===== src/rtl/timer_reg_if.sv =====
// Bus-slave register block for the 8-bit timer counter: LOAD/CTRL/STATUS/COUNT registers,
// sticky interrupt-pending flag on interrupt-state entry, clear pulse and masked IRQ.
module timer_reg_if #(
    parameter int unsigned DATA_W    = 8,
    parameter int unsigned ADDR_W    = 3,
    parameter logic [1:0]  INT_STATE = 2'b10
) (
    input  logic              clk,
    input  logic              reset_n,
    input  logic              S_sel,
    input  logic              S_wr,
    input  logic [ADDR_W-1:0] S_addr,
    input  logic [DATA_W-1:0] S_din,
    output logic [DATA_W-1:0] S_dout,
    input  logic [1:0]        cnt_state_in,
    input  logic [DATA_W-1:0] cnt_value_in,
    output logic              CNT_EN,
    output logic              CNT_CON,
    output logic [DATA_W-1:0] LOAD_VALUE,
    output logic              int_clear,
    output logic              o_irq
);

    localparam logic [ADDR_W-1:0] ADDR_LOAD   = ADDR_W'(0);
    localparam logic [ADDR_W-1:0] ADDR_CTRL   = ADDR_W'(1);
    localparam logic [ADDR_W-1:0] ADDR_STATUS = ADDR_W'(2);
    localparam logic [ADDR_W-1:0] ADDR_COUNT  = ADDR_W'(3);

    logic [DATA_W-1:0] load_q;
    logic [DATA_W-1:0] count_q;
    logic [DATA_W-1:0] dout_q;
    logic [DATA_W-1:0] rdata;
    logic [2:0]        ctrl_q;
    logic [1:0]        state_q;
    logic              pending_q;
    logic              pending_d;
    logic              int_clear_q;
    logic              irq_q;
    logic              wr_en;
    logic              rd_en;
    logic              clr_req;
    logic              int_entry;

    assign wr_en     = S_sel & S_wr;
    assign rd_en     = S_sel & ~S_wr;
    assign clr_req   = wr_en && (S_addr == ADDR_STATUS) && S_din[0];
    assign int_entry = (state_q != INT_STATE) && (cnt_state_in == INT_STATE);

    always_comb begin
        rdata = '0;
        case (S_addr)
            ADDR_LOAD:   rdata = load_q;
            ADDR_CTRL:   rdata = DATA_W'(ctrl_q);
            ADDR_STATUS: rdata = DATA_W'({state_q, pending_q});
            ADDR_COUNT:  rdata = count_q;
            default:     rdata = '0;
        endcase
    end

    // Entry into the interrupt state beats a same-cycle software clear.
    always_comb begin
        pending_d = pending_q;
        if (int_entry) begin
            pending_d = 1'b1;
        end else if (clr_req) begin
            pending_d = 1'b0;
        end
    end

    always_ff @(posedge clk or negedge reset_n) begin
        if (!reset_n) begin
            load_q      <= '0;
            ctrl_q      <= '0;
            pending_q   <= 1'b0;
            state_q     <= '0;
            count_q     <= '0;
            dout_q      <= '0;
            int_clear_q <= 1'b0;
            irq_q       <= 1'b0;
        end else begin
            if (wr_en && (S_addr == ADDR_LOAD)) begin
                load_q <= S_din;
            end
            if (wr_en && (S_addr == ADDR_CTRL)) begin
                ctrl_q <= S_din[2:0];
            end
            pending_q   <= pending_d;
            state_q     <= cnt_state_in;
            count_q     <= cnt_value_in;
            dout_q      <= rd_en ? rdata : '0;
            int_clear_q <= clr_req;
            irq_q       <= pending_q & ctrl_q[2];
        end
    end

    assign S_dout     = dout_q;
    assign CNT_EN     = ctrl_q[0];
    assign CNT_CON    = ctrl_q[1];
    assign LOAD_VALUE = load_q;
    assign int_clear  = int_clear_q;
    assign o_irq      = irq_q;

endmodule


===== config.mk =====
export PLATFORM = ihp-sg13g2
export DESIGN_NAME = timer_reg_if
export DESIGN_NICKNAME = d
export VERILOG_FILES = /design/src/rtl/timer_reg_if.sv
export SDC_FILE = /design/constraint.sdc
export NUM_CORES = 1
export LEC_CHECK = 0
export ABC_AREA = 0
export BUFFER_PORTS_ARGS = -buffer_cell sg13g2_buf_2
export CAP_MARGIN = 20
export CORE_MARGIN = 22
export CORE_UTILIZATION = 53
export DETAILED_ROUTE_END_ITERATION = 12
export HOLD_SLACK_MARGIN = 0.1
export PLACE_DENSITY = 0.86
export SYNTH_ARGS = -nofsm -noshare
export SYNTH_HDL_FRONTEND = slang
export SYNTH_SLANG_ARGS = --single-unit

===== constraint.sdc =====
create_clock -name clk -period 1.7 [get_ports clk]
set_clock_uncertainty 0.15 [all_clocks]
set_input_delay 0.255 -clock clk [delete_from_list [all_inputs] [get_ports clk]]
set_output_delay 0.255 -clock clk [all_outputs]
set_load 0.1 [all_outputs]

==> results of run 1 <==
## timing repair
action / CTS / global route
setup endpoints to repair: 0 / 0
setup buffers: 0 / 0
endpoints found under the hold margin: 22 / 1
hold buffers: 20 / 1
## cells in the final DEF (no fill, tap or decap), types with 2 or more instances in the layout
cell type and instances:
buf_2 53, dfrbpq_1 32, dlygate4sd3_1 21, mux2_1 11
a21oi_1 8, buf_1 8, and2_1 7, a22oi_1 6
nand2_1 6, nor2b_1 5, nand3_1 5, nand2b_1 2
## stage by stage
step / util / cells / setup WS [ns]
5_1_grt: 0.7447 / 172 / 0.2860
3_3_place_gp: 0.6427 / 142 / 0.4722
6_report: 0.7447 / 172 / 0.3071
2_1_floorplan: - / 93 / 0.5377
3_5_place_dp: 0.6427 / 142 / 0.4478
4_1_cts: 0.7407 / 171 / 0.3197
## power breakdown
part / total, uW / internal (uW) / switching, uW
Combinational: 404 / 117 / 287
Clock: 252 / 103 / 148
Sequential: 1140 / 1110 / 33.5
Total: 1800 / 1330 / 469
## how the worst max path moves through the flow
stage / from / end / slack (ns) / depth (start not counted)
2_1_floorplan: S_addr[0] / LOAD_VALUE[0] / 0.54 / 3
3_3_place_gp: S_addr[1] / S_dout[4] / 0.47 / 5
3_5_place_dp: S_wr / LOAD_VALUE[6] / 0.45 / 5
4_1_cts: S_sel / LOAD_VALUE[7] / 0.32 / 6
5_1_grt: S_sel / LOAD_VALUE[0] / 0.29 / 6
6_report: S_din[0] / int_clear / 0.31 / 5
## kinds of logic after synthesis
family / after synthesis
buffers and inverters: 4
AND/OR/NAND/NOR: 31
multiplexers: 11
AO/OA/AOI/OAI: 15
flip-flops: 32
## worst max-delay path, stage by stage
cell and delay (ns):
dlygate4sd3_1 0.34, buf_2 0.08, nor2b_1 0.12, and4_1 0.18, dlygate4sd3_1 0.37
## metal layers
layer / GRT usage / wire, um / vias up
Metal1: - / - / 510
Metal2: 0.1642 / 2867 / 448
Metal3: 0.07020 / 1735 / 38
Metal4: 0.0008029 / 113 / 0
Metal5: 0 / 0 / -
## area by class of cell
| type | count | area (um2) |
|---|---|---|
| clock buffers | 9 | 81.65 |
| fillers | 168 | 1063 |
| inverters | 1 | 5.443 |
| multi-input cells | 57 | 645.9 |
| flip-flops and latches | 32 | 1568 |
| repair buffers | 73 | 800.2 |
## sequential cells by signal, summed over array words and instances, names as in the netlist
| name | flops |
|---|---|
| state_q | 2 |
| count_q | 8 |
| int_clear | 1 |
| ctrl_q | 3 |
| LOAD_VALUE | 8 |
| S_dout | 8 |
| o_irq | 1 |
| pending_q | 1 |
==> reports/results.ini, run 1 <==
[timing]
max_slew.worst_pin.slew_ns = 0.3048
report.final.slew_viol_count = 0
setup_viol = 0
fmax_mhz = 718.0
finalCriticalPeriod_ns = 1.393
rsz0062_at_grt = no
hold_slack_ns = 0.1490
fin_setup_tns_ns = 0
fin_crit_sh = 0.8193
maxSlewHeadroom = 0.8785
drv_fanout = 0
final-hold-violation-count = 0

[setup_path]
reg2reg_depth = 3
arrival_ns = 1.35
r2r_start = ctrl_q[2]
crit_type = in2reg
cp-start-kind = primary input
end_kind = register
cp_max_fo = 3
cp.required_ns = 1.65
reg2reg_slack_ns = 0.93
r2r-end = S_dout[2]

[die]
io_pins = 45
die_x_um = 109.3
taps = 0
die-area_mm2 = 0.01194
die_h_um = 109.3
start_util = 0.5420
coreArea_mm2 = 0.004164
rows = 17

[place]
place_congestion = 0.5133
io_buffer_count = 44
placed_cell_area_mm2 = 0.002676
dp_hpwl_um = 3305

[cts]
clock_latency_ns = 0.22
h-tree-depth = 3
numCtsBuffers = 9
cts.path.max_buffers = 2
cts.clk_slew.worst_paths_ns = 0.05
cts.sinks = 32
root_buffer = buf_2
ctsResizeCount = 0
cts_tree = done

[detailed_routing]
drt_wl_total_um = 4715
drtIter0Drc = 139
drcViolationCount = 0
dr.pass1.iters = 4
vias_per_cell = 5.791
num_vias = 996
ant_nets = 0
wire_per_inst_um = 27.41

[hold_path]
hold_depth = 2
hold_class = reg2reg
hold_end = S_dout[6]
hp-start = count_q[6]

[power]
finalPower_uw = 1795
ir_drop_mv = 3.135
leakage_uw = 0.09299
power_density_mw_per_mm2 = 578.9

[synthesis]
synthXorXnorAreaFrac = 0
synthTopCellsByCount = dfrbpq_1, mux2_1, a21oi_1
synth_area_leaders = dfrbpq_1, mux2_1, a21oi_1
yosysTopAreaCellShare = 0.6946
syn_area_mm2 = 0.002257
synth-seq-cells = 32
synthFlopType = dfrbpq_1
postSynthCellCount = 93
synth_comb_area_leader = simple AND/OR/NAND/NOR gates
avgSynthCellArea_um2 = 24.27
yosysTopAreaCell = dfrbpq_1
synth_most_common_cell = dfrbpq_1
yosysSeqAreaShare = 0.6946
synthMuxAreaShare = 0.08843
synth-simple-area-share = 0.1326
yosysWarnings = 1
synth_compound_gate_area_share = 0.06502
syn_nets = 118
yosysUniqueCellTypes = 19

[global_routing]
grt_max_degree = 9
grt_pass1_wl_um = 6991
gr-total-overflow = 0
track_usage = 0.05554
grt_pass1_vias = 998
antenna_found_initial = 0

[flow_run]
max_cap_viol_count = 0

[final_layout]
layout-drive-gt1-share = 0.3198
fin_area_mm2 = 0.003101
area_growth_pct = 37.38
nets = 199
diodes = 0

[outcome]
outcome = complete, no violations

Note: power is estimated with default switching activity, not from simulation.
==> run 2, diff against run 1 <==
Settings changed: CORE_UTILIZATION 53 to 49, PLACE_DENSITY 0.86 to 0.8.
Clock period 1.7 ns to 1.4 ns, I/O delays scaled along.
==> run 2 against run 1 <==
Against the previous run:
- sequential share of layout area fell by 0.26 points
- utilization down 2.8 points
- combinational power is 21% higher
- sequential power grew 21%
- critical path type unchanged
- largest power group unchanged
- highest routed layer unchanged
==> reports/results.ini, run 2 (synthesized netlist as in run 1, its figures left out) <==
[outcome]
outcome = complete, no violations

[detailed_routing]
drtIter0Drc = 30
num_vias = 959
ant_nets = 0
wire_per_inst_um = 26.75
drcViolationCount = 0
vias_per_cell = 5.511
dr.pass1.iters = 4
drt_wl_total_um = 4654

[timing]
report.final.slew_viol_count = 0
fin_setup_tns_ns = 0
drv_fanout = 0
finalCriticalPeriod_ns = 1.321
hold_slack_ns = 0.1259
maxSlewHeadroom = 0.8777
fmax_mhz = 757.1
setup_ws_ns = 0.07915
max_slew.worst_pin.slew_ns = 0.3067
final-hold-violation-count = 0
rsz0062_at_grt = no
fin_crit_sh = 0.9435
setup_viol = 0

[cts]
cts.path.max_buffers = 2
cts_tree = done
ctsResizeCount = 0
root_buffer = buf_2
clock_latency_ns = 0.23
cts.sinks = 32
h-tree-depth = 3
cts.clk_slew.worst_paths_ns = 0.05
numCtsBuffers = 9

[die]
start_util = 0.5190
coreArea_mm2 = 0.004349
die-area_mm2 = 0.01251
die_x_um = 111.9
io_pins = 45
die_h_um = 111.9
taps = 0
rows = 17

[hold_path]
hold_depth = 3
hold_end = pending_q
hp-start = S_wr
hold_class = in2reg

[setup_path]
end_kind = register
cp_max_fo = 3
cp.required_ns = 1.36
r2r_start = ctrl_q[0]
reg2reg_depth = 3
reg2reg_slack_ns = 0.60
cp-start-kind = primary input
r2r-end = S_dout[0]
arrival_ns = 1.29
crit_type = in2reg

[place]
dp_hpwl_um = 3484
place_ws_ns = 0.2552
io_buffer_count = 44
place_congestion = 0.4975
placed_cell_area_mm2 = 0.002693

[power]
power_switching_uw = 569.4
ir_drop_mv = 3.627
leakage_uw = 0.1028
seqPwrFrac = 0.634
combPwrFrac = 0.225
finalPower_uw = 2180
swShare = 0.2611
p_int_uw = 1611
clkPwrFrac = 0.141
power_density_mw_per_mm2 = 699.5

[global_routing]
grt_pass1_vias = 1022
grt_pass1_wl_um = 7142
track_usage = 0.05487
antenna_found_initial = 0
gr-total-overflow = 0
grt_max_degree = 9

[final_layout]
most-common-layout-cells = buf_2, dfrbpq_1, dlygate4sd3_1
diodes = 0
layout-drive-gt1-share = 0.3218
fill_cells = 189
fin_area_mm2 = 0.003117
mostFrequentLayoutCell = buf_2
area_growth_pct = 38.10
nets = 201

[flow_run]
max_cap_viol_count = 0

run 2: cell types whose count changed in the layout (fill, tap and decap cells not counted):
cell	change
buf_1	+1
buf_2	+1
run 2: worst max path at each step:
| stage | start | slack (ns) | to |
|---|---|---|---|
| 2_1_floorplan | S_addr[0] | 0.28 | LOAD_VALUE[0] |
| 3_3_place_gp | S_addr[1] | 0.28 | ctrl_q[1] |
| 3_5_place_dp | S_addr[1] | 0.26 | ctrl_q[0] |
| 4_1_cts | S_din[0] | 0.09 | int_clear |
| 5_1_grt | S_din[0] | 0.07 | int_clear |
| 6_report | S_din[0] | 0.08 | int_clear |
run 2: layout make-up:
cell class	instances	area, um2	share of cell area
multi-input combinational	57	645.9	0.2072
sequential	32	1568	0.5029
clock buffer	9	81.65	0.02619
timing repair buffer	75	816.5	0.2619
inverter	1	5.443	0.001746
run 2: stage by stage:
stage,util,cells
after floorplan,-,93
after global placement,0.6191,144
after detailed placement,0.6191,144
after CTS,0.7167,174
after global routing,0.7167,174
final,0.7167,174
run 2: routing by layer:
layer	wire (um)	share of wire	vias up	track usage
Metal5	0	0	-	0
Metal4	100	0.021	0	0
Metal3	1831	0.39	20	0.07467
Metal2	2722	0.58	425	0.1558
Metal1	-	-	514	-
run 2: power by group through the flow:
stage	Clock [uW]	Combinational, uW	Sequential (uW)
3_5_place_dp	0	458	1400
6_report	308	490	1380
2_1_floorplan	0	74.8	1660
4_1_cts	317	494	1380
5_1_grt	349	510	1390
3_3_place_gp	0	454	1390
run 2: what timing repair did:
| item | in CTS | in global routing |
|---|---|---|
| setup buffers | 0 | 0 |
| endpoints found under the hold margin | 25 | 0 |
| hold buffers | 21 | 0 |
run 2: worst max-delay path, cell delays in order:
cell and delay [ns]:
dlygate4sd3_1 0.34, buf_2 0.08, nor2b_1 0.11, and4_1 0.18, dlygate4sd3_1 0.36
